This design was run with modified .lib files in place of the original ASAP7 PDK's. Gate delays, capacitances and power were changed (see the excerpt below), so these are not the results of the original ASAP7. The PDK's .lef, .gds and wire RC files are unchanged.

$ cat src/rtl/acq_frame_scheduler.sv
// acq_frame_scheduler: frame-paced ADC capture shipped as UART byte packets; ACQ_CHECKSUM_EN appends an XOR checksum byte
module acq_frame_scheduler #(
  parameter int          FRAME_PERIOD = 50000,
  parameter int          TIMEOUT_CYC  = 4096,
  parameter logic [7:0]  HDR_BYTE     = 8'hA5
) (
  input  logic        clk_in,
  input  logic        reset,
  input  logic        start_n,
  input  logic        stop_req,
  input  logic [7:0]  frames_cfg,
  output logic        adc_start_n,
  input  logic        adc_cs_n,
  input  logic [15:0] adc_data,
  output logic        tx_launch_n,
  input  logic        tx_done,
  output logic [7:0]  tx_data,
  output logic        busy,
  output logic [7:0]  frame_idx,
  output logic        err_timeout,
  output logic        err_overrun
);
  localparam int PW = $clog2(FRAME_PERIOD);
  localparam int TW = $clog2(TIMEOUT_CYC + 1);
  localparam logic [PW-1:0] P_LOAD = PW'(FRAME_PERIOD - 1);
  localparam logic [TW-1:0] T_LIM  = TW'(TIMEOUT_CYC - 1);
  localparam logic [3:0] IDLE      = 4'd0;
  localparam logic [3:0] ARM       = 4'd1;
  localparam logic [3:0] CONV      = 4'd2;
  localparam logic [3:0] WAIT_LOW  = 4'd3;
  localparam logic [3:0] WAIT_HIGH = 4'd4;
  localparam logic [3:0] TX_HDR    = 4'd5;
  localparam logic [3:0] TX_HI     = 4'd6;
  localparam logic [3:0] TX_LO     = 4'd7;
  localparam logic [3:0] TX_GAP    = 4'd9;
  localparam logic [3:0] NEXT      = 4'd10;
`ifdef ACQ_CHECKSUM_EN
  localparam logic [3:0] TX_CHK    = 4'd8;
  localparam logic [3:0] LAST_TX   = TX_CHK;
`else
  localparam logic [3:0] LAST_TX   = TX_LO;
`endif
  logic [3:0]    st, gap_to;
  logic [2:0]    start_sync;
  logic [PW-1:0] period_cnt;
  logic [TW-1:0] phase_cnt;
  logic [7:0]    frames_left;
  logic [15:0]   sample_q;
  logic          cont, stop_pend, late, start_edge, timed_out, tx_st;
  assign start_edge  = start_sync[2] & ~start_sync[1];
  assign timed_out   = phase_cnt == T_LIM;
  assign tx_st       = st inside {[TX_HDR:LAST_TX]};
  assign adc_start_n = st != CONV;
  assign tx_launch_n = !tx_st;
  always_comb begin
    tx_data = st == TX_HDR ? HDR_BYTE :
              st == TX_HI  ? sample_q[15:8] :
              st == TX_LO  ? sample_q[7:0] : 8'h00;
`ifdef ACQ_CHECKSUM_EN
    if (st == TX_CHK) tx_data = HDR_BYTE ^ sample_q[15:8] ^ sample_q[7:0];
`endif
  end
  // TX byte states are contiguous, so the byte after st is st+1 until LAST_TX
  always_ff @(posedge clk_in or negedge reset) begin
    if (!reset) begin
      start_sync  <= '1;
      st          <= IDLE;
      gap_to      <= IDLE;
      period_cnt  <= '0;
      phase_cnt   <= '0;
      frames_left <= '0;
      sample_q    <= '0;
      cont        <= 1'b0;
      stop_pend   <= 1'b0;
      late        <= 1'b0;
      busy        <= 1'b0;
      frame_idx   <= '0;
      err_timeout <= 1'b0;
      err_overrun <= 1'b0;
    end else begin
      start_sync <= {start_sync[1:0], start_n};
      phase_cnt  <= phase_cnt + TW'(1);
      if (busy && period_cnt != '0) period_cnt <= period_cnt - PW'(1);
      if (busy && stop_req) stop_pend <= 1'b1;
      case (st)
        IDLE: if (start_edge) begin
          st          <= ARM;
          busy        <= 1'b1;
          frame_idx   <= '0;
          frames_left <= frames_cfg;
          cont        <= frames_cfg == '0;
          stop_pend   <= 1'b0;
          err_timeout <= 1'b0;
          err_overrun <= 1'b0;
        end
        ARM: begin
          period_cnt <= P_LOAD;
          st         <= CONV;
        end
        CONV: begin
          phase_cnt <= '0;
          st        <= WAIT_LOW;
        end
        WAIT_LOW: if (!adc_cs_n) begin
          phase_cnt <= '0;
          st        <= WAIT_HIGH;
        end else if (timed_out) begin
          err_timeout <= 1'b1;
          busy        <= 1'b0;
          st          <= IDLE;
        end
        WAIT_HIGH: if (adc_cs_n) begin
          sample_q <= adc_data;
          st       <= TX_HDR;
        end else if (timed_out) begin
          err_timeout <= 1'b1;
          busy        <= 1'b0;
          st          <= IDLE;
        end
        TX_GAP: if (!tx_done) begin
          st <= gap_to;
          if (gap_to == NEXT) begin
            frame_idx <= frame_idx + 8'd1;
            late      <= period_cnt == '0;
            if (!cont) frames_left <= frames_left - 8'd1;
          end
        end
        NEXT: if (stop_pend || stop_req || (!cont && frames_left == '0)) begin
          busy <= 1'b0;
          st   <= IDLE;
        end else if (period_cnt == '0) begin
          period_cnt  <= P_LOAD;
          err_overrun <= err_overrun | late;
          st          <= CONV;
        end
        default: if (tx_st) begin
          if (tx_done) begin
            gap_to <= st == LAST_TX ? NEXT : st + 4'd1;
            st     <= TX_GAP;
          end
        end else st <= IDLE;
      endcase
    end
  end
endmodule

$ cat config.mk
export PLATFORM = asap7
export DESIGN_NAME = acq_frame_scheduler
export DESIGN_NICKNAME = d
export VERILOG_FILES = /design/src/rtl/acq_frame_scheduler.sv
export SDC_FILE = /design/constraint.sdc
export NUM_CORES = 1
export LEC_CHECK = 0
export ABC_AREA = 1
export BC_NLDM_LIB_FILES = /design/modified/asap7sc7p5t_AO_RVT_FF_nldm_211120.lib /design/modified/asap7sc7p5t_INVBUF_RVT_FF_nldm_220122.lib /design/modified/asap7sc7p5t_OA_RVT_FF_nldm_211120.lib /design/modified/asap7sc7p5t_SIMPLE_RVT_FF_nldm_211120.lib /design/modified/asap7sc7p5t_SEQ_RVT_FF_nldm_220123.lib
export BUFFER_PORTS_ARGS = -buffer_cell BUFx2_ASAP7_75t_R
export CAP_MARGIN = 20
export CORE_MARGIN = 1.2
export CORE_UTILIZATION = 25
export CORNER = BC
export CTS_CLUSTER_DIAMETER = 15
export DETAILED_ROUTE_END_ITERATION = 10
export GPL_TIMING_DRIVEN = 0
export HOLD_SLACK_MARGIN = 2.0
export SYNTH_ARGS = -nofsm -noshare
export SYNTH_HDL_FRONTEND = slang
export SYNTH_SLANG_ARGS = --single-unit
$ cat constraint.sdc
# times in ps, capacitances in fF
create_clock -name clk_in -period 540 [get_ports clk_in]
set_input_delay 81 -clock clk_in [delete_from_list [all_inputs] [get_ports clk_in]]
set_output_delay 81 -clock clk_in [all_outputs]
set_load 5 [all_outputs]
$ cat asap7_excerpts/config.mk
# From asap7/config.mk (excerpt)
# A value set with ?= is a default, which the design's own settings replace.
export DONT_USE_CELLS          = *x1p*_ASAP7* *xp*_ASAP7*
export DONT_USE_CELLS          += SDF* ICG*
export IO_PLACER_H             ?= M4
export IO_PLACER_V             ?= M5
export PLACE_DENSITY ?= 0.60
export MIN_ROUTING_LAYER       ?= M2
export MIN_CLK_ROUTING_LAYER   ?= M4
export MAX_ROUTING_LAYER       ?= M7
$ cat asap7_excerpts/tech.lef
# From asap7/lef/asap7_tech_1x_201209.lef (excerpt)
LAYER M2
  TYPE ROUTING ;
  DIRECTION HORIZONTAL ;
  WIDTH 0.018 ;
  PITCH 0.045 0.036 ;
END M2
LAYER M3
  TYPE ROUTING ;
  DIRECTION VERTICAL ;
  PITCH 0.036 ;
  WIDTH 0.018 ;
END M3
LAYER M4
  TYPE ROUTING ;
  DIRECTION HORIZONTAL ;
  PITCH 0.048 ;
  WIDTH 0.024 ;
END M4
LAYER M5
  TYPE ROUTING ;
  DIRECTION VERTICAL ;
  PITCH 0.048 ;
  WIDTH 0.024 ;
END M5
LAYER M6
  TYPE ROUTING ;
  DIRECTION HORIZONTAL ;
  PITCH 0.064 ;
  WIDTH 0.032 ;
END M6
LAYER M7
  TYPE ROUTING ;
  DIRECTION VERTICAL ;
  PITCH 0.064 ;
  WIDTH 0.032 ;
  TYPE ROUTING ;
  DIRECTION VERTICAL ;
END M7
# From asap7/lef/asap7sc7p5t_28_R_1x_220121a.lef (excerpt)
SITE asap7sc7p5t
  CLASS CORE ;
  SIZE 0.054 BY 0.270 ;
END asap7sc7p5t
$ cat asap7_excerpts/setRC.tcl
# From asap7/setRC.tcl (excerpt)
# kohm/um and fF/um, for estimates until the routed wires are extracted.
set_layer_rc -layer M2 -resistance 4.62311E-02 -capacitance 1.84542E-01
set_layer_rc -layer M3 -resistance 3.63251E-02 -capacitance 1.53955E-01
set_layer_rc -layer M4 -resistance 2.03083E-02 -capacitance 1.89434E-01
set_layer_rc -layer M5 -resistance 1.93005E-02 -capacitance 1.71593E-01
set_layer_rc -layer M6 -resistance 1.18619E-02 -capacitance 1.76146E-01
set_layer_rc -layer M7 -resistance 1.25311E-02 -capacitance 1.47030E-01
set_wire_rc -signal -resistance 3.23151E-02 -capacitance 1.73323E-01
set_wire_rc -clock -resistance 5.13971E-02 -capacitance 1.44549E-01
$ cat asap7_excerpts/modified/cells.lib
/* modified .lib: these are not the original PDK's values */
/* Excerpt of the modified library that the flow read. It holds, for a selection of cell families,
   the type with the most instances after synthesis of the first run. Some cells of the worst setup
   path after synthesis of the first run are included. Delay tables are given for some arcs of that
   path, cut to the rows and columns near its slews and loads. Where several tables fit an arc's
   edges, the slowest sets its delay; tables that set no delay on this path are left out. The other
   tables are samples, cut to their first index points. All files have the units and conditions of
   the first. Everything else is left out. */
/* /design/modified/asap7sc7p5t_AO_RVT_FF_nldm_211120.lib (modified) */
library (asap7sc7p5t_AO_RVT_FF_nldm_211120) {
  delay_model : table_lookup;
  capacitive_load_unit (1,ff);
  leakage_power_unit : "1pW";
  time_unit : "1ps";
  voltage_unit : "1V";
  nom_voltage : 0.77;
  lu_table_template (delay_template_7x7_x1) {
    variable_1 : input_net_transition;
    variable_2 : total_output_net_capacitance;
  }
  cell (AO221x1_ASAP7_75t_R) {
    area : 0.1458;
    pin (Y) {
      direction : output;
      function : "(A1 * A2) + (B1 * B2) + (C)";
      timing () {
        related_pin : "A2";
        timing_sense : positive_unate;
        timing_type : combinational;
        when : "(A1 * B1 * !B2 * !C)";
        cell_fall (delay_template_7x7_x1) {
          index_1 ("20, 40");
          index_2 ("0.72, 1.44");
          values ( \
            "23.7094, 26.254", \
            "26.5034, 29.0833" \
          );
        }
      }
    }
    pin (A1) {
      direction : input;
      capacitance : 0.414274;
    }
    pin (A2) {
      direction : input;
      capacitance : 0.387267;
    }
    pin (B1) {
      direction : input;
      capacitance : 0.450644;
    }
    pin (B2) {
      direction : input;
      capacitance : 0.424693;
    }
    pin (C) {
      direction : input;
      capacitance : 0.422185;
    }
  }
  cell (AOI21x1_ASAP7_75t_R) {
    area : 0.11664;
    leakage_power () {
      value : 50.0914;
    }
    pin (Y) {
      direction : output;
      function : "(!A1 * !B) + (!A2 * !B)";
    }
    pin (A1) {
      direction : input;
      capacitance : 0.979434;
    }
    pin (A2) {
      direction : input;
      capacitance : 0.860918;
    }
    pin (B) {
      direction : input;
      capacitance : 0.98088;
    }
  }
}
/* /design/modified/asap7sc7p5t_INVBUF_RVT_FF_nldm_220122.lib (modified) */
library (asap7sc7p5t_INVBUF_RVT_FF_nldm_211120) {
  lu_table_template (delay_template_7x7_x1) {
    variable_1 : input_net_transition;
    variable_2 : total_output_net_capacitance;
  }
  power_lut_template (power_template_7x7_x1) {
    variable_1 : input_transition_time;
    variable_2 : total_output_net_capacitance;
  }
  cell (BUFx2_ASAP7_75t_R) {
    area : 0.0729;
    leakage_power () {
      value : 52.1872;
    }
    pin (Y) {
      direction : output;
      function : "A";
      timing () {
        related_pin : "A";
        timing_sense : positive_unate;
        timing_type : combinational;
        cell_fall (delay_template_7x7_x1) {
          index_1 ("5, 10");
          index_2 ("2.88, 5.76, 11.52");
          values ( \
            "18.1024, 22.5284, 30.5811", \
            "20.0043, 24.3963, 32.4466" \
          );
        }
      }
    }
    pin (A) {
      direction : input;
      capacitance : 0.403929;
    }
  }
  cell (INVx1_ASAP7_75t_R) {
    area : 0.04374;
    leakage_power () {
      value : 15.3296;
    }
    pin (Y) {
      direction : output;
      function : "!A";
      timing () {
        related_pin : "A";
        timing_sense : negative_unate;
        timing_type : combinational;
        cell_rise (delay_template_7x7_x1) {
          index_1 ("20, 40");
          index_2 ("1.44, 2.88, 5.76");
          values ( \
            "8.5504, 11.895, 17.5216", \
            "11.3858, 15.8661, 22.6504" \
          );
        }
      }
      internal_power () {
        related_pin : "A";
        rise_power (power_template_7x7_x1) {
          index_1 ("5, 10, 20");
          index_2 ("0.72, 1.44, 2.88");
          values ( \
            "0.146747, 0.151136, 0.154737", \
            "0.141292, 0.143934, 0.146607", \
            "0.143198, 0.14423, 0.145091" \
          );
        }
      }
    }
    pin (A) {
      direction : input;
      capacitance : 0.69739;
    }
  }
}
/* /design/modified/asap7sc7p5t_OA_RVT_FF_nldm_211120.lib (modified) */
library (asap7sc7p5t_OA_RVT_FF_nldm_211120) {
  lu_table_template (delay_template_7x7_x1) {
    variable_1 : input_net_transition;
    variable_2 : total_output_net_capacitance;
  }
  cell (OAI21x1_ASAP7_75t_R) {
    area : 0.11664;
    leakage_power () {
      value : 63.1865;
    }
    pin (Y) {
      direction : output;
      function : "(!A1 * !A2) + (!B)";
      timing () {
        related_pin : "A1";
        timing_sense : negative_unate;
        timing_type : combinational;
        cell_rise (delay_template_7x7_x1) {
          index_1 ("5, 10, 20");
          index_2 ("0.72, 1.44, 2.88");
          values ( \
            "7.6241, 9.54004, 13.247", \
            "9.12952, 11.0154, 14.7337", \
            "11.6419, 13.9745, 17.9575" \
          );
        }
      }
    }
    pin (A1) {
      direction : input;
      capacitance : 1.14007;
    }
    pin (A2) {
      direction : input;
      capacitance : 0.992606;
    }
    pin (B) {
      direction : input;
      capacitance : 1.26858;
    }
  }
}
/* /design/modified/asap7sc7p5t_SIMPLE_RVT_FF_nldm_211120.lib (modified) */
library (asap7sc7p5t_SIMPLE_RVT_FF_nldm_250407) {
  lu_table_template (delay_template_7x7) {
    variable_1 : input_net_transition;
    variable_2 : total_output_net_capacitance;
  }
  power_lut_template (power_template_7x7) {
    variable_1 : input_transition_time;
    variable_2 : total_output_net_capacitance;
  }
  cell (AND3x1_ASAP7_75t_R) {
    area : 0.08748;
    cell_leakage_power : 36.1101;
    leakage_power () {
      value : 36.1101;
    }
    pin (Y) {
      direction : output;
      function : "(A * B * C)";
      timing () {
        related_pin : "A";
        timing_sense : positive_unate;
        timing_type : combinational;
        cell_rise (delay_template_7x7) {
          index_1 ("5, 10");
          index_2 ("0.72, 1.44");
          values ( \
            "14.431, 16.7764", \
            "15.5814, 17.9138" \
          );
        }
      }
    }
    pin (A) {
      direction : input;
      capacitance : 0.476925;
    }
    pin (B) {
      direction : input;
      capacitance : 0.447086;
    }
    pin (C) {
      direction : input;
      capacitance : 0.471154;
    }
  }
  cell (NAND2x1_ASAP7_75t_R) {
    area : 0.08748;
    cell_leakage_power : 74.4833;
    leakage_power () {
      value : 74.4833;
    }
    pin (Y) {
      direction : output;
      function : "(!A) + (!B)";
      timing () {
        related_pin : "A";
        timing_sense : negative_unate;
        timing_type : combinational;
        cell_rise (delay_template_7x7) {
          index_1 ("5, 10, 20");
          index_2 ("0.72, 1.44");
          values ( \
            "8.29779, 10.4402", \
            "10.0516, 12.2068", \
            "13.1549, 15.7193" \
          );
        }
      }
    }
    pin (A) {
      direction : input;
      capacitance : 0.981872;
    }
    pin (B) {
      direction : input;
      capacitance : 0.9833;
    }
  }
  cell (NOR2x1_ASAP7_75t_R) {
    area : 0.08748;
    cell_leakage_power : 34.4047;
    leakage_power () {
      value : 34.4047;
    }
    pin (Y) {
      direction : output;
      function : "(!A * !B)";
      timing () {
        related_pin : "B";
        timing_sense : negative_unate;
        timing_type : combinational;
        cell_fall (delay_template_7x7) {
          index_1 ("5, 10, 20, 40");
          index_2 ("1.44, 2.88, 5.76, 11.52");
          values ( \
            "6.07038, 8.8488, 14.255, 24.9494", \
            "7.25786, 10.0634, 15.5039, 26.2257", \
            "9.1412, 12.4882, 18.009, 28.7694", \
            "11.6135, 16.0059, 22.8433, 33.9042" \
          );
        }
      }
      internal_power () {
        related_pin : "B";
        rise_power (power_template_7x7) {
          index_1 ("5, 10, 20");
          index_2 ("0.72, 1.44");
          values ( \
            "0.396288, 0.405447", \
            "0.386106, 0.393701", \
            "0.384307, 0.38816" \
          );
        }
      }
    }
    pin (A) {
      direction : input;
      capacitance : 0.893341;
    }
    pin (B) {
      direction : input;
      capacitance : 0.905436;
    }
  }
  cell (OR4x1_ASAP7_75t_R) {
    area : 0.10206;
    cell_leakage_power : 52.5834;
    leakage_power () {
      value : 52.5834;
    }
    pin (Y) {
      direction : output;
      function : "(A) + (B) + (C) + (D)";
      timing () {
        related_pin : "A";
        timing_sense : positive_unate;
        timing_type : combinational;
        cell_rise (delay_template_7x7) {
          index_1 ("5, 10, 20");
          index_2 ("0.72, 1.44");
          values ( \
            "7.75321, 9.35404", \
            "8.86101, 10.4638", \
            "10.3881, 12.0228" \
          );
        }
      }
    }
    pin (A) {
      direction : input;
      capacitance : 0.453282;
    }
    pin (B) {
      direction : input;
      capacitance : 0.423415;
    }
    pin (C) {
      direction : input;
      capacitance : 0.42251;
    }
    pin (D) {
      direction : input;
      capacitance : 0.435006;
    }
  }
  cell (TIEHIx1_ASAP7_75t_R) {
    area : 0.04374;
    cell_leakage_power : 0.596744;
    leakage_power () {
      value : 0.596744;
    }
    pin (H) {
      direction : output;
      function : "1";
    }
  }
  cell (XOR2x2_ASAP7_75t_R) {
    area : 0.16038;
    cell_leakage_power : 100.941;
    leakage_power () {
      value : 100.941;
    }
    pin (Y) {
      direction : output;
      function : "(A * !B) + (!A * B)";
      timing () {
        related_pin : "A";
        timing_sense : non_unate;
        timing_type : combinational;
        cell_rise (delay_template_7x7) {
          index_1 ("5, 10, 20");
          index_2 ("1.44, 2.88, 5.76");
          values ( \
            "29.3386, 32.6221, 38.2116", \
            "31.2022, 34.491, 40.0794", \
            "34.4434, 37.7349, 43.3268" \
          );
        }
      }
    }
    pin (A) {
      direction : input;
      capacitance : 0.985868;
    }
    pin (B) {
      direction : input;
      capacitance : 1.07092;
    }
  }
}
/* /design/modified/asap7sc7p5t_SEQ_RVT_FF_nldm_220123.lib (modified) */
library (asap7sc7p5t_SEQ_RVT_FF_nldm_220123) {
  lu_table_template (delay_template_7x7) {
    variable_1 : input_net_transition;
    variable_2 : total_output_net_capacitance;
  }
  power_lut_template (passive_power_template_7x1) {
    variable_1 : input_transition_time;
  }
  cell (DFFASRHQNx1_ASAP7_75t_R) {
    area : 0.37908;
    leakage_power () {
      value : 150.63;
    }
    pin (QN) {
      direction : output;
      function : "IQN";
      timing () {
        related_pin : "CLK";
        timing_sense : non_unate;
        timing_type : rising_edge;
        cell_fall (delay_template_7x7) {
          index_1 ("5, 10, 20");
          index_2 ("2.88, 5.76, 11.52");
          values ( \
            "52.3674, 63.1567, 80.5568", \
            "54.0898, 64.8759, 82.2753", \
            "57.231, 68.0176, 85.414" \
          );
        }
      }
    }
    pin (CLK) {
      direction : input;
      capacitance : 0.402522;
      internal_power () {
        when : "(!D * !RESETN * !SETN * !QN)";
        rise_power (passive_power_template_7x1) {
          index_1 ("5, 10");
          values ( \
            "0.230805, 0.227465" \
          );
        }
      }
    }
    pin (D) {
      direction : input;
      capacitance : 0.498743;
    }
    pin (RESETN) {
      direction : input;
      capacitance : 0.642327;
    }
    pin (SETN) {
      direction : input;
      capacitance : 0.931568;
    }
    ff (IQN,IQNN) {
      clear : "!SETN";
      clocked_on : "CLK";
      next_state : "!D";
      preset : "!RESETN";
    }
  }
}
(results with the modified .lib)
Yosys cells after proc, flatten, opt, wreduce, memory -nomap -nowiden
Index checks and enable logic that the tools add are counted.
{"block": "word_totals", "reg_bits": 78, "input_bits": 30, "out_inout_bits": 21, "wordCells": 123}
{"block": "classes", "add_sub_neg": 5, "n_lt_le_gt_ge": 2, "n_eq_ne": 23, "n_mux": 46, "bitwise": 5, "n_reduce_logical": 28}
{"cell": "$mux W8", "count": 10}
{"cell": "$mux W16", "count": 3}
{"cell": "$mux W4", "count": 10}
{"cell": "$pmux W16 S2", "count": 1}
{"cell": "$pmux W8 S2", "count": 2}
{"cell": "$pmux W4 S7", "count": 1}
{"cell": "$pmux W13 S2", "count": 1}
{"cell": "$ne A2 B2 Y1 const B", "count": 9}
{"cell": "$eq A4 B3 Y1 const B", "count": 4}
{"cell": "$logic_not A16 Y1", "count": 1}
{"cell": "$logic_not A8 Y1", "count": 2}
{"cell": "$reduce_and A4 Y1", "count": 4}
{"cell": "$reduce_bool A16 Y1", "count": 1}
{"cell": "$sub A16 B1 Y16 const B", "count": 1}
{"cell": "$mux W1", "count": 14}
{"cell": "$add A13 B1 Y13 const B", "count": 1}
{"cell": "$eq A13 B12 Y1 const B", "count": 1}
{"cell": "$mux W13", "count": 1}
{"cell": "$eq A4 B4 Y1 const B", "count": 3}
{"cell": "$reduce_and A5 Y1", "count": 2}
{"cell": "$ne A9 B2 Y1 const B", "count": 1}
{"cell": "$add A8 B1 Y8 const B", "count": 1}
{"cell": "$eq A4 B2 Y1 const B", "count": 2}
{"cell": "$sub A8 B1 Y8 const B", "count": 1}
{"cell": "other kinds (22)", "count": 32}

Logic depth before layout (Yosys ltp)
Gate-level depths: netlist of the first run.
{"block": "depth", "depth_word": 6, "depth_mapped": 12, "mapped_depth_nobuf": 12}

Worst setup path after synthesis of the first run
Ideal clock, no wire load.
{"block": "synth_path", "path_kind": "register -> output", "startpoint": "register st[3]", "endpoint": "output tx_data[0]", "arrival_time_ps": 159.4, "required_ps": 459.0, "path_slack_ps": 299.6, "path_stages_with_launch": 7, "n_path_buf": 1, "cell_sequence": "DFFASRHQNx1 > INVx1 > NOR2x1 > INVx1 > NOR2x1 > AO221x1 > BUFx2"}
{"block": "synth_between", "elab_chain_len": 4, "elab_cells_between_ends": 6, "cone_classes": "eq/ne (3); mux (3)"}
{"item": "from (decl)", "line": "43", "source": "logic [3:0] st, gap_to;"}
{"item": "from (signal assigned)", "line": "121", "source": "st <= gap_to;"}
{"item": "$eq A4 B3 Y1", "line": "58", "source": "st == TX_LO ? sample_q[7:0] : 8'h00;"}
{"item": "$mux W8", "line": "58"}
{"item": "$mux W8", "line": "57", "source": "st == TX_HI ? sample_q[15:8] :"}
{"item": "$mux W8 *", "line": "56", "source": "tx_data = st == TX_HDR ? HDR_BYTE :"}
{"item": "to (decl)", "line": "17", "source": "output logic [7:0] tx_data,"}
Mark *: on every way between the ends. The rest lies on a longest branch, timed or not.

Final worst setup path of the first run
{"block": "layout_path", "startpoint": "register st[3]", "endpoint": "output tx_data[2]"}
Same word-level chain as after synthesis.

The excerpt's cells in the synthesized netlist of the first run
{"cell": "INVx1", "count": 108, "total_area_um2": 4.724}
{"cell": "NOR2x1", "count": 99, "total_area_um2": 8.661}
{"cell": "DFFASRHQNx1", "count": 78, "total_area_um2": 29.568}
{"cell": "AOI21x1", "count": 34, "total_area_um2": 3.966}
{"cell": "NAND2x1", "count": 31, "total_area_um2": 2.712}
{"cell": "AND3x1", "count": 26, "total_area_um2": 2.274}
{"cell": "OAI21x1", "count": 19, "total_area_um2": 2.216}
{"cell": "BUFx2", "count": 10, "total_area_um2": 0.729}
{"cell": "OR4x1", "count": 7, "total_area_um2": 0.714}
{"cell": "XOR2x2", "count": 4, "total_area_um2": 0.642}
{"cell": "AO221x1", "count": 4, "total_area_um2": 0.583}
{"cell": "TIEHIx1", "count": 1, "total_area_um2": 0.044}
{"cell": "types not in the excerpt (22)", "count": 126, "total_area_um2": 14.172}
{"cell": "total", "count": 547, "total_area_um2": 71.005}

Slew, load and delay along the worst setup path after synthesis of the first run
Ideal clock, no wire load.
{"block": "synth_launch", "path_kind": "register -> output", "launch_clock_arrival_ps": 0.0}
{"cell": "DFFASRHQNx1", "arc": "CLK to QN", "edge_in_out": "rise to fall", "input_slew_ps": 0.0, "load_fF": 3.79, "arc_delay_ps": 54.1, "t_out_ps": 54.1}
{"cell": "INVx1", "arc": "A to Y", "edge_in_out": "fall to rise", "input_slew_ps": 34.9, "load_fF": 2.63, "arc_delay_ps": 14.1, "t_out_ps": 68.2}
{"cell": "NOR2x1", "arc": "B to Y", "edge_in_out": "rise to fall", "input_slew_ps": 17.7, "load_fF": 3.83, "arc_delay_ps": 13.7, "t_out_ps": 81.9}
{"cell": "INVx1", "arc": "A to Y", "edge_in_out": "fall to rise", "input_slew_ps": 22.3, "load_fF": 3.89, "arc_delay_ps": 14.4, "t_out_ps": 96.3}
{"cell": "NOR2x1", "arc": "B to Y", "edge_in_out": "rise to fall", "input_slew_ps": 20.3, "load_fF": 5.49, "arc_delay_ps": 17.6, "t_out_ps": 113.9}
{"cell": "AO221x1", "arc": "A2 to Y", "edge_in_out": "fall to fall", "input_slew_ps": 25.3, "load_fF": 0.40, "arc_delay_ps": 23.3, "t_out_ps": 137.2}
{"cell": "BUFx2", "arc": "A to Y", "edge_in_out": "fall to fall", "input_slew_ps": 7.3, "load_fF": 5.00, "arc_delay_ps": 22.2, "t_out_ps": 159.4}
{"block": "synth_path_end", "arrival_time_ps": 159.4, "required_ps": 459.0, "path_slack_ps": 299.6}

(results with the modified .lib)
==> results.rst, run 1 <==
.. list-table::
   :header-rows: 1

   * - Metric
     - Value
   * - Status
     - finished, final reports clean
   * - Peak supply drop
     - 0.002224 V
   * - Final std cells w/o fill
     - 812
   * - Iteration-0 DRC Markers
     - 149
   * - Highest Clock Rate
     - 3005 MHz
   * - Async SR Flop Fraction
     - 100.0%
   * - Crit path setup slack, layout
     - 207.2 ps
   * - # resized after CTS
     - 0
   * - Critical hold path startpoint
     - start_n
   * - Final-layout setup total negative slack
     - 0 ps
   * - Fraction of final layout cells sized beyond drive strength 1
     - 20.14%
   * - Vias post-DR
     - 4730
   * - H-tree levels
     - 3
   * - Netlist cell types
     - 34
   * - Number of rows in the core area
     - 61
   * - Number of post-CTS setup repair buffers
     - 0
   * - Area used by sequential logic in the layout
     - 29.57 µm²
   * - CTS Root Cell
     - BUFx4_ASAP7_75t_R
   * - DRC violations left
     - 0
   * - RR Startpoint
     - st[1]
   * - Count of endpoints failing hold in the final timing report
     - 0
   * - Rel. slew slack
     - 19.92%
   * - CP Cell Sequence
     - INVx1 > NOR2x1 > INVx1 > NOR2x1 > AO221x1 > BUFx2 > BUFx2
   * - Worst-path fanout max
     - 8
   * - Antenna viol nets, final
     - 0
   * - Wirelength, routed
     - 1295 µm
   * - Die span in x
     - 19.25 µm
   * - Power density over cell area
     - 9984 nW/µm²
   * - Number of nets at the end of the flow
     - 715
   * - Switching Power
     - 0.4034 mW
   * - Post-placement setup slack
     - 267.7 ps
   * - Register-to-register setup slack
     - 319 ps
   * - Number of diodes added for antenna fixing
     - 0
   * - Design internal power
     - 0.4332 mW
   * - Final slew viol count
     - 0
   * - Wire length per cell after detailed routing
     - 1.595 µm
   * - Dpl cells
     - 796
   * - Final min period
     - 332.8 ps
   * - Sequential cell fraction of total power
     - 29.8%
   * - Total GRT Usage
     - 4.483%
   * - Lkg Pwr
     - 28.02 nW
   * - Number of buffers between clock root and the deepest sink
     - 2
   * - Die footprint
     - 370.6 µm²
   * - Starting Density
     - 25.67%
   * - Sequential element share of the synthesized area
     - 41.64%
   * - Endpoint with the worst hold slack
     - start_sync[0]
   * - Port bufs
     - 50
   * - Startpoint kind of the worst setup timing path
     - register
   * - Io pins
     - 51
   * - Data required time of the critical path
     - 459 ps
   * - Hold Path Cell Cnt
     - 1
   * - Depth of the worst register-to-register path
     - 9
   * - First-pass GRT wire length
     - 2143 µm
   * - Stage delay of the slowest cell on the critical path
     - 63 ps
   * - Final RePlAce weighted congestion
     - 0.5514
   * - Fin crit share
     - 61.62%
   * - Path category of the worst min-delay check
     - in2reg
   * - Final number of setup-violating endpoints
     - 0
   * - Worst Setup Path Type
     - reg2out
   * - Netlist area before placement
     - 71.01 µm²
   * - CTS tree
     - built
   * - Number of instances in the synthesized netlist
     - 547
   * - Worst-case clock skew
     - 2.647 ps
   * - Sinks on the clock net
     - 78
   * - Setup repair after global routing missed its margin
     - no
   * - Area overhead of the layout relative to synthesis
     - 18.03%
   * - Clock latency of the later-clocked register in the worst-skew pair
     - 53 ps
   * - Standard cell core area
     - 276.6 µm²
   * - Cts bufs inserted
     - 9
   * - Arrival time of the worst setup path
     - 252 ps
   * - Worst-path cell with the longest stage delay
     - DFFASRHQNx1_ASAP7_75t_R
   * - RR Endpoint
     - frames_left[6]
   * - Kind of capture point of the worst setup path
     - primary output
   * - Vias in the first global route
     - 4467
   * - Via density
     - 5.825
   * - Transition at the pin with the smallest max-transition slack
     - 256.3 ps
   * - Final design utilization
     - 30.30%
   * - Part of the power in combinational logic
     - 53.1%
   * - Mean Syn Cell Area
     - 0.1298 µm²
   * - Sw Ratio
     - 48.22%
   * - Relative contribution of the clock network to total power
     - 17.0%
   * - Router iterations before antenna repair
     - 3
   * - Warnings from Yosys
     - 1
   * - Aggregate global routing overflow
     - 0
   * - Hold Buf Count CTS
     - 0
   * - CTS clk-pin slew, worst paths
     - 19 ps
   * - Main flop type after synthesis
     - DFFASRHQNx1_ASAP7_75t_R
   * - Combined area of the multi-input logic cells
     - 34.85 µm²
   * - Number of maximum-capacitance violations
     - 0
   * - Maximum number of pins on one net before global-route repair
     - 79
   * - Post-synthesis sequential element count
     - 78
   * - HPWL after DPL
     - 992.6 µm
   * - Number of filler instances in the final layout
     - 1319
   * - Chip Height
     - 19.25 µm
[sequential cells by signal, indices dropped and copies added, names as in the netlist]
signal,flops
err_overrun,1
st,4
frame_idx,8
late,1
start_sync,3
sample_q,16
frames_left,8
phase_cnt,13
period_cnt,16
stop_pend,1
busy,1
err_timeout,1
cont,1
gap_to,4
[layout make-up]
cell class	instances	share of cell area, %
Inverter	112	5.933
Clock inverter	2	0.1914
Tie cell	78	4.071
Sequential cell	78	35.28
Timing Repair Buffer	50	4.349
Multi-Input combinational cell	339	41.58
Buffer	17	1.879
Tap cell	122	4.245
Clock buffer	14	2.470
[how the worst max path moves through the flow]
stage / start / end / slack, ps / depth (start not counted)
after floorplan: st[3] / tx_data[0] / 300 / 6
after global placement: st[3] / tx_data[0] / 266 / 7
after detailed placement: st[3] / tx_data[7] / 268 / 7
after CTS: st[3] / tx_data[2] / 205 / 7
after global routing: st[3] / tx_data[7] / 195 / 7
final: st[3] / tx_data[2] / 207 / 7
[kinds of logic after synthesis]
kind of cell | synth area share, %
AO/OA/AOI/OAI | 16.65
XOR/XNOR | 0.9035
other | 0.06160
AND/OR/NAND/NOR | 31.52
flip-flops | 41.64
buffers and inverters | 9.220
[cells in the mapped netlist (all sizes together), types with 4 or more instances]
master     instances  area (µm²)
AOI21             34       3.966
AO21              32       2.843
NOR3              20       3.208
OA21               9      0.9185
XOR2               4      0.6415
NOR2             104       9.390
DFFASRHQN         78       29.57
AND3              26       2.274
AND2              22       1.925
NAND2             35       3.295
INV              112       4.972
OR2                5      0.4374
AOI22              4      0.5832
OAI21             19       2.216
AO221              4      0.5832
OR4                7      0.7144
BUF               17       1.575
[per-layer routing]
metal	part of all wire, %	GRT usage (%)	wire, µm	vias up
M1	-	-	-	1915
M2	43	10.86	561	2618
M3	46	8.398	599	171
M4	8.2	1.942	106	26
M5	2.2	0.8081	28	0
M6	0	0	0	0
M7	0	0	0	-
[critical path, delay by kind of cell (launching register included)]
| family | cells | cell delay, ps |
|---|---|---|
| AND/OR/NAND/NOR | 2 | 37 |
| AO/OA/AOI/OAI | 1 | 26 |
| flip-flops | 1 | 63 |
| buffers and inverters | 4 | 70 |
[per-stage QoR]
step	instance area [µm²]	hold slack (ps)	total power, mW
final	83.81	24.93	0.8367
after global routing	83.81	20.73	0.8824
after CTS	83.81	22.24	0.8448
after detailed placement	81.58	32.66	0.7012
after global placement	81.58	32.76	0.6982
after floorplan	74.37	32.11	0.6315
[layout by cell type, fill, tap and decap left out, types with 19 or more instances in the layout]
master and instances:
AND2x2_ASAP7_75t_R 22, AND3x1_ASAP7_75t_R 26, AO21x1_ASAP7_75t_R 29, AOI21x1_ASAP7_75t_R 34, BUFx2_ASAP7_75t_R 61, DFFASRHQNx1_ASAP7_75t_R 78, INVx1_ASAP7_75t_R 108, NAND2x1_ASAP7_75t_R 31
NOR2x1_ASAP7_75t_R 99, NOR3x1_ASAP7_75t_R 20, OAI21x1_ASAP7_75t_R 19, TIEHIx1_ASAP7_75t_R 78
[power by group through the flow]
stage	clock (mW)	combinational [mW]	sequential [mW]
5_1_grt	0.152	0.475	0.256
6_report	0.142	0.445	0.250
4_1_cts	0.146	0.448	0.250
3_5_place_dp	0	0.448	0.254
2_1_floorplan	0	0.385	0.247
3_3_place_gp	0	0.445	0.253
Note: power is estimated with default switching activity, not from simulation.
==> run 2: changes to the inputs <==
==> constraint.sdc (replaced) <==
# times in ps, capacitances in fF
create_clock -name clk_in -period 340 [get_ports clk_in]
set_input_delay 51 -clock clk_in [delete_from_list [all_inputs] [get_ports clk_in]]
set_output_delay 51 -clock clk_in [all_outputs]
set_load 5 [all_outputs]
(results with the modified .lib)
==> results.rst, run 2 (synthesis gave the netlist of run 1 again) <==
.. list-table::
   :header-rows: 1

   * - Metric
     - Value
   * - Status
     - finished, final reports clean (unchanged)
   * - Port bufs
     - 50 (unchanged)
   * - Lkg Pwr
     - 28.05 nW (was 28.02 nW)
   * - Final number of setup-violating endpoints
     - 0 (unchanged)
   * - Standard cell core area
     - 276.6 µm² (unchanged)
   * - Vias in the first global route
     - 4467 (unchanged)
   * - HPWL after DPL
     - 992.6 µm (unchanged)
   * - Depth of the worst register-to-register path
     - 9 (unchanged)
   * - Crit path setup slack, layout
     - 36.87 ps (was 207.2 ps)
   * - Transition at the pin with the smallest max-transition slack
     - 256.4 ps (was 256.3 ps)
   * - Most common cell after layout, fill and taps aside
     - INVx1_ASAP7_75t_R (unchanged)
   * - Fin crit share
     - 89.15%
   * - Rel. slew slack
     - 19.87% (was 19.92%)
   * - Arrival time of the worst setup path
     - 252 ps (about the same)
   * - Die span in x
     - 19.25 µm (unchanged)
   * - Aggregate global routing overflow
     - 0 (unchanged)
   * - Path category of the worst min-delay check
     - in2reg (unchanged)
   * - Count of endpoints failing hold in the final timing report
     - 0 (unchanged)
   * - Wire length per cell after detailed routing
     - 1.594 µm (was 1.595 µm)
   * - Setup repair after global routing missed its margin
     - no (unchanged)
   * - Total GRT Usage
     - 4.483% (unchanged)
   * - Clock latency of the later-clocked register in the worst-skew pair
     - 53 ps (about the same)
   * - Number of nets at the end of the flow
     - 716 (was 715)
   * - Starting Density
     - 25.67% (unchanged)
   * - Worst-path fanout max
     - 8 (unchanged)
   * - Kind of capture point of the worst setup path
     - primary output (unchanged)
   * - DRC violations left
     - 0 (unchanged)
   * - # resized after CTS
     - 0 (unchanged)
   * - Fraction of final layout cells sized beyond drive strength 1
     - 20.26% (was 20.14%)
   * - M4 wire length
     - 107 µm (was 106 µm)
   * - Number of post-CTS setup repair buffers
     - 0 (unchanged)
   * - Final design utilization
     - 30.33% (was 30.30%)
   * - Top library cells by usage in the layout, fill and taps aside
     - INVx1_ASAP7_75t_R (108), NOR2x1_ASAP7_75t_R (99), DFFASRHQNx1_ASAP7_75t_R (78), TIEHIx1_ASAP7_75t_R (78), BUFx2_ASAP7_75t_R (62) (was INVx1_ASAP7_75t_R (108), NOR2x1_ASAP7_75t_R (99), DFFASRHQNx1_ASAP7_75t_R (78), TIEHIx1_ASAP7_75t_R (78), BUFx2_ASAP7_75t_R (61))
   * - Peak supply drop
     - 0.003534 V (was 0.002224 V)
   * - Wirelength, routed
     - 1296 µm (was 1295 µm)
   * - RR Startpoint
     - st[1] (unchanged)
   * - Sinks on the clock net
     - 78 (unchanged)
   * - Final min period
     - 303.1 ps
   * - CTS Root Cell
     - BUFx4_ASAP7_75t_R (unchanged)
   * - Cts bufs inserted
     - 9 (unchanged)
   * - Number of maximum-capacitance violations
     - 0 (unchanged)
   * - Final std cells w/o fill
     - 813 (was 812)
   * - Die footprint
     - 370.6 µm² (unchanged)
   * - Highest Clock Rate
     - 3299 MHz
   * - Startpoint kind of the worst setup timing path
     - register (unchanged)
   * - Total length of routed M3 wires
     - 601 µm (was 599 µm)
   * - Critical hold path startpoint
     - adc_data[13] (was start_n)
   * - Data required time of the critical path
     - 289 ps (was 459 ps)
   * - Final-layout setup total negative slack
     - 0 ps (unchanged)
   * - M2 wire length
     - 558 µm (was 561 µm)
   * - Io pins
     - 51 (unchanged)
   * - Worst-case clock skew
     - 2.693 ps (was 2.647 ps)
   * - Area overhead of the layout relative to synthesis
     - 18.13% (was 18.03%)
   * - Endpoint with the worst hold slack
     - sample_q[13] (was start_sync[0])
   * - RR Endpoint
     - frames_left[6] (unchanged)
   * - Hold Path Cell Cnt
     - 2 (was 1)
   * - Combined area of the multi-input logic cells
     - 34.85 µm² (unchanged)
   * - Total Power
     - 1.329 mW (was 0.8367 mW)
   * - Regs by FF count
     - period_cnt: 16 flops, sample_q: 16 flops, phase_cnt: 13 flops (unchanged)
   * - H-tree levels
     - 3 (unchanged)
   * - Post-placement setup slack
     - 97.69 ps (was 267.7 ps)
   * - Uppermost signal routing layer after detailed routing
     - M5 (unchanged)
   * - Power density over cell area
     - 15850 nW/µm² (was 9984 nW/µm²)
   * - CTS tree
     - built (unchanged)
   * - CTS clk-pin slew, worst paths
     - 22 ps (was 19 ps)
   * - Area used by sequential logic in the layout
     - 29.57 µm² (unchanged)
   * - Dpl cells
     - 796 (unchanged)
   * - Final slew viol count
     - 0 (unchanged)
   * - Number of diodes added for antenna fixing
     - 0 (unchanged)
   * - First-pass GRT wire length
     - 2143 µm (unchanged)
   * - Router iterations before antenna repair
     - 3 (unchanged)
   * - Iteration-0 DRC Markers
     - 148 (was 149)
   * - Number of filler instances in the final layout
     - 1317 (was 1319)
   * - Number of buffers between clock root and the deepest sink
     - 2 (unchanged)
   * - Number of rows in the core area
     - 61 (unchanged)
   * - Maximum number of pins on one net before global-route repair
     - 79 (unchanged)
   * - Register-to-register setup slack
     - 119 ps (was 319 ps)
   * - Final RePlAce weighted congestion
     - 0.5514 (unchanged)
   * - Worst Setup Path Type
     - reg2out (unchanged)
   * - Chip Height
     - 19.25 µm (unchanged)
   * - Via density
     - 5.814 (was 5.825)
   * - Vias post-DR
     - 4727 (was 4730)
   * - Antenna viol nets, final
     - 0 (unchanged)
## run 2: timing repair
item | in CTS | in global routing
hold endpoints to repair | 1 | 0
hold buffers | 1 | 0
setup endpoints to repair | 0 | 0
## run 2: worst max-delay path by stage
stage           from          to  slack, ps
3_5_place_dp   st[3]  tx_data[7]         98
5_1_grt        st[3]  tx_data[7]         25
6_report       st[3]  tx_data[2]         37
2_1_floorplan  st[3]  tx_data[0]        130
4_1_cts        st[3]  tx_data[2]         35
3_3_place_gp   st[3]  tx_data[0]         96
## run 2: power breakdown
group / total, mW / switching [mW] / internal, mW
sequential: 0.397 / 0.0864 / 0.310
clock: 0.227 / 0.109 / 0.117
combinational: 0.706 / 0.446 / 0.260
## run 2: through the flow
step	hold slack (ps)	instance area, µm²
after detailed placement	32.66	81.58
after CTS	4.615	83.88
after global placement	32.76	81.58
after global routing	2.621	83.88
after floorplan	22.11	74.37
final	5.315	83.88
## run 2: cell type report
| type | count | area share (%) |
|---|---|---|
| Clock buffer | 14 | 2.468 |
| Tie cell | 78 | 4.067 |
| Tap cell | 122 | 4.241 |
| Multi-Input combinational cell | 339 | 41.54 |
| Sequential cell | 78 | 35.25 |
| Buffer | 17 | 1.877 |
| Timing Repair Buffer | 51 | 4.432 |
| Inverter | 112 | 5.927 |
| Clock inverter | 2 | 0.1912 |
## run 2: metal layers
layer / track usage (%) / vias up
M1: - / 1917
M7: 0 / -
M6: 0 / 0
M2: 10.86 / 2606
M3: 8.398 / 176
M5: 0.8081 / 0
M4: 1.942 / 28
## run 2: critical path, stage by stage, from the launching register on
cell and delay [ps]:
DFFASRHQNx1_ASAP7_75t_R 63, INVx1_ASAP7_75t_R 16, NOR2x1_ASAP7_75t_R 16, INVx1_ASAP7_75t_R 16, NOR2x1_ASAP7_75t_R 21, AO221x1_ASAP7_75t_R 26, BUFx2_ASAP7_75t_R 16, BUFx2_ASAP7_75t_R 22
==> run 3: changes to the inputs <==
==> constraint.sdc (replaced) <==
# times in ps, capacitances in fF
create_clock -name clk_in -period 270 [get_ports clk_in]
set_input_delay 40.5 -clock clk_in [delete_from_list [all_inputs] [get_ports clk_in]]
set_output_delay 40.5 -clock clk_in [all_outputs]
set_load 5 [all_outputs]
(results with the modified .lib)
==> results.rst, run 3 (synthesis gave the netlist of run 1 again) <==
.. list-table::
   :header-rows: 1

   * - Metric
     - Value
   * - H-tree levels
     - 3 (unchanged)
   * - Total Power
     - 1.701 mW (was 1.329 mW)
   * - Final RePlAce weighted congestion
     - 0.5514 (unchanged)
   * - Standard cell core area
     - 276.6 µm² (unchanged)
   * - Starting Density
     - 25.67% (unchanged)
   * - Port bufs
     - 50 (unchanged)
   * - Status
     - finished, final reports clean (unchanged)
   * - Number of buffers between clock root and the deepest sink
     - 2 (unchanged)
   * - Final min period
     - 259.9 ps
   * - Arrival time of the worst setup path
     - 219 ps (was 252 ps)
   * - Startpoint kind of the worst setup timing path
     - register (unchanged)
   * - Wire length per cell after detailed routing
     - 1.563 µm (was 1.594 µm)
   * - Number of buffer and inverter instances along the worst setup path
     - 3 (was 4)
   * - Sinks on the clock net
     - 78 (unchanged)
   * - Most common cell after layout, fill and taps aside
     - INVx1_ASAP7_75t_R (unchanged)
   * - DRC violations left
     - 0 (unchanged)
   * - Data required time of the critical path
     - 230 ps (was 289 ps)
   * - Final slew viol count
     - 0 (unchanged)
   * - Switching Power
     - 0.8187 mW (was 0.6413 mW)
   * - Total GRT Usage
     - 4.526% (was 4.483%)
   * - Number of nets at the end of the flow
     - 739 (was 716)
   * - Router iterations before antenna repair
     - 3 (unchanged)
   * - Design internal power
     - 0.8820 mW (was 0.6882 mW)
   * - Io pins
     - 51 (unchanged)
   * - Transition at the pin with the smallest max-transition slack
     - 254.0 ps (was 256.4 ps)
   * - Stage delay of the slowest cell on the critical path
     - 64 ps (was 63 ps)
   * - Area overhead of the layout relative to synthesis
     - 20.99% (was 18.13%)
   * - Largest delay share family, worst path
     - flip-flops (was buffers and inverters)
   * - Path category of the worst min-delay check
     - in2reg (unchanged)
   * - CTS tree
     - built (unchanged)
   * - Fin crit share
     - 96.25%
   * - Most frequent CP cell
     - BUFx2_ASAP7_75t_R
   * - Vias post-DR
     - 4844 (was 4727)
   * - Lkg Pwr
     - 28.95 nW (was 28.05 nW)
   * - Die span in x
     - 19.25 µm (unchanged)
   * - Post-placement setup slack
     - 38.19 ps (was 97.69 ps)
   * - Worst-case clock skew
     - 3.023 ps (was 2.693 ps)
   * - Cts bufs inserted
     - 9 (unchanged)
   * - Top library cells by usage in the layout, fill and taps aside
     - INVx1_ASAP7_75t_R (105), NOR2x1_ASAP7_75t_R (96), BUFx2_ASAP7_75t_R (80), DFFASRHQNx1_ASAP7_75t_R (78), TIEHIx1_ASAP7_75t_R (78) (was INVx1_ASAP7_75t_R (108), NOR2x1_ASAP7_75t_R (99), DFFASRHQNx1_ASAP7_75t_R (78), TIEHIx1_ASAP7_75t_R (78), BUFx2_ASAP7_75t_R (62))
   * - Sequential cell fraction of total power
     - 29.2% (was 29.8%)
   * - Sw Ratio
     - 48.14% (was 48.24%)
   * - CTS Root Cell
     - BUFx4_ASAP7_75t_R (unchanged)
   * - Highest Clock Rate
     - 3848 MHz
   * - Relative contribution of the clock network to total power
     - 16.8% (was 17.0%)
   * - Count of endpoints failing hold in the final timing report
     - 0 (unchanged)
   * - Number of rows in the core area
     - 61 (unchanged)
   * - Vias in the first global route
     - 4551 (was 4467)
   * - Power density over cell area
     - 19800 nW/µm² (was 15850 nW/µm²)
   * - Clock latency of the later-clocked register in the worst-skew pair
     - 53 ps (about the same)
   * - Crit path setup slack, layout
     - 10.14 ps (was 36.87 ps)
   * - CTS clk-pin slew, worst paths
     - 19 ps (was 22 ps)
   * - Worst-path cell with the longest stage delay
     - DFFASRHQNx1_ASAP7_75t_R (unchanged)
   * - Worst-path fanout max
     - 5 (was 8)
   * - Wirelength, routed
     - 1307 µm (was 1296 µm)
   * - Final-layout setup total negative slack
     - 0 ps (unchanged)
   * - Peak supply drop
     - 0.004549 V (was 0.003534 V)
   * - Iteration-0 DRC Markers
     - 128 (was 148)
   * - Final number of setup-violating endpoints
     - 0 (unchanged)
   * - Rel. slew slack
     - 20.62% (was 19.87%)
   * - Die footprint
     - 370.6 µm² (unchanged)
   * - Antenna viol nets, final
     - 0 (unchanged)
   * - Aggregate global routing overflow
     - 0 (unchanged)
   * - HPWL after DPL
     - 992.6 µm (unchanged)
   * - Kind of capture point of the worst setup path
     - primary output (unchanged)
   * - Fraction of final layout cells sized beyond drive strength 1
     - 23.67% (was 20.26%)
   * - Worst Setup Path Type
     - reg2out (unchanged)
   * - Setup repair after global routing missed its margin
     - no (unchanged)
   * - CP Cell Sequence
     - INVx2 > NOR2x2 > AND2x2 > AO221x1 > BUFx2 > BUFx2 (was INVx1 > NOR2x1 > INVx1 > NOR2x1 > AO221x1 > BUFx2 > BUFx2)
   * - First-pass GRT wire length
     - 2168 µm (was 2143 µm)
   * - Via density
     - 5.794 (was 5.814)
   * - Part of the power in combinational logic
     - 54.1% (was 53.1%)
   * - Number of maximum-capacitance violations
     - 0 (unchanged)
   * - Chip Height
     - 19.25 µm (unchanged)
   * - Number of diodes added for antenna fixing
     - 0 (unchanged)
   * - Regs by FF count
     - period_cnt: 16 flops, sample_q: 16 flops, phase_cnt: 13 flops (unchanged)
   * - Maximum number of pins on one net before global-route repair
     - 79 (unchanged)
==> run 3: worst register-to-register path, stage delays in order (launching register included) <==
cell	delay (ps)
DFFASRHQNx1_ASAP7_75t_R	55
BUFx3_ASAP7_75t_R	24
INVx2_ASAP7_75t_R	8
NOR2x2_ASAP7_75t_R	10
NAND2x2_ASAP7_75t_R	23
INVx3_ASAP7_75t_R	15
AOI21x1_ASAP7_75t_R	22
NOR3x1_ASAP7_75t_R	17
BUFx6f_ASAP7_75t_R	22
AND3x1_ASAP7_75t_R	14
NOR2x2_ASAP7_75t_R	5
==> run 3: layout make-up <==
cell class	instances	area, µm²
Clock buffer	14	2.070
Sequential cell	78	29.57
Tie cell	78	3.412
Buffer	17	1.575
Multi-Input combinational cell	339	35.08
Fill cell	1320	190.7
Tap cell	122	3.558
Inverter	112	5.016
Timing Repair Buffer	74	5.468
Clock inverter	2	0.1604
==> run 3: power groups by stage <==
stage	sequential, mW	combinational (mW)	clock [mW]
floorplan	0.494	0.769	0
global placement	0.506	0.890	0
detailed placement	0.507	0.895	0
CTS	0.497	0.918	0.292
global route	0.507	0.981	0.304
finish	0.496	0.919	0.286
==> run 3: path summary, 6_finish.rpt <==
kind / from / to / slack, ps / depth (start not counted)
min: frames_cfg[7] / frames_left[7] / 7 / 4
min reg2reg: start_sync[0] / start_sync[1] / 33 / 1
max reg2reg: st[2] / frames_left[6] / 41 / 10
max: st[1] / tx_data[0] / 10 / 6
max in group asynchronous: reset / start_sync[2] / 141 / 1
min in group asynchronous: reset / sample_q[11] / 34 / 1
==> run 3: per-layer routing <==
| metal | track usage [%] | routed length (µm) |
|---|---|---|
| M2 | 10.93 | 559 |
| M3 | 8.512 | 612 |
| M4 | 1.942 | 107 |
| M5 | 0.8303 | 27 |
| M6 | 0 | 0 |
| M7 | 0 | 0 |
==> run 3: timing repair <==
| action | in CTS | in global routing |
|---|---|---|
| pin swaps | 0 | 2 |
| hold endpoints to repair | 19 | 0 |
| resized for setup | 4 | 5 |
| endpoints found under the setup margin | 8 | 4 |
| setup buffers | 2 | 1 |
| hold buffers | 21 | 0 |
==> run 3: stage by stage <==
step	cells	hold WS [ps]	cell area, µm²	utilization (%)
2_1_floorplan	624	11.61	74.37	-
6_report	836	7.045	85.91	31.06
3_5_place_dp	796	32.66	81.58	29.49
4_1_cts	835	4.334	85.70	30.98
5_1_grt	836	4.203	85.91	31.06
3_3_place_gp	796	32.76	81.58	29.49
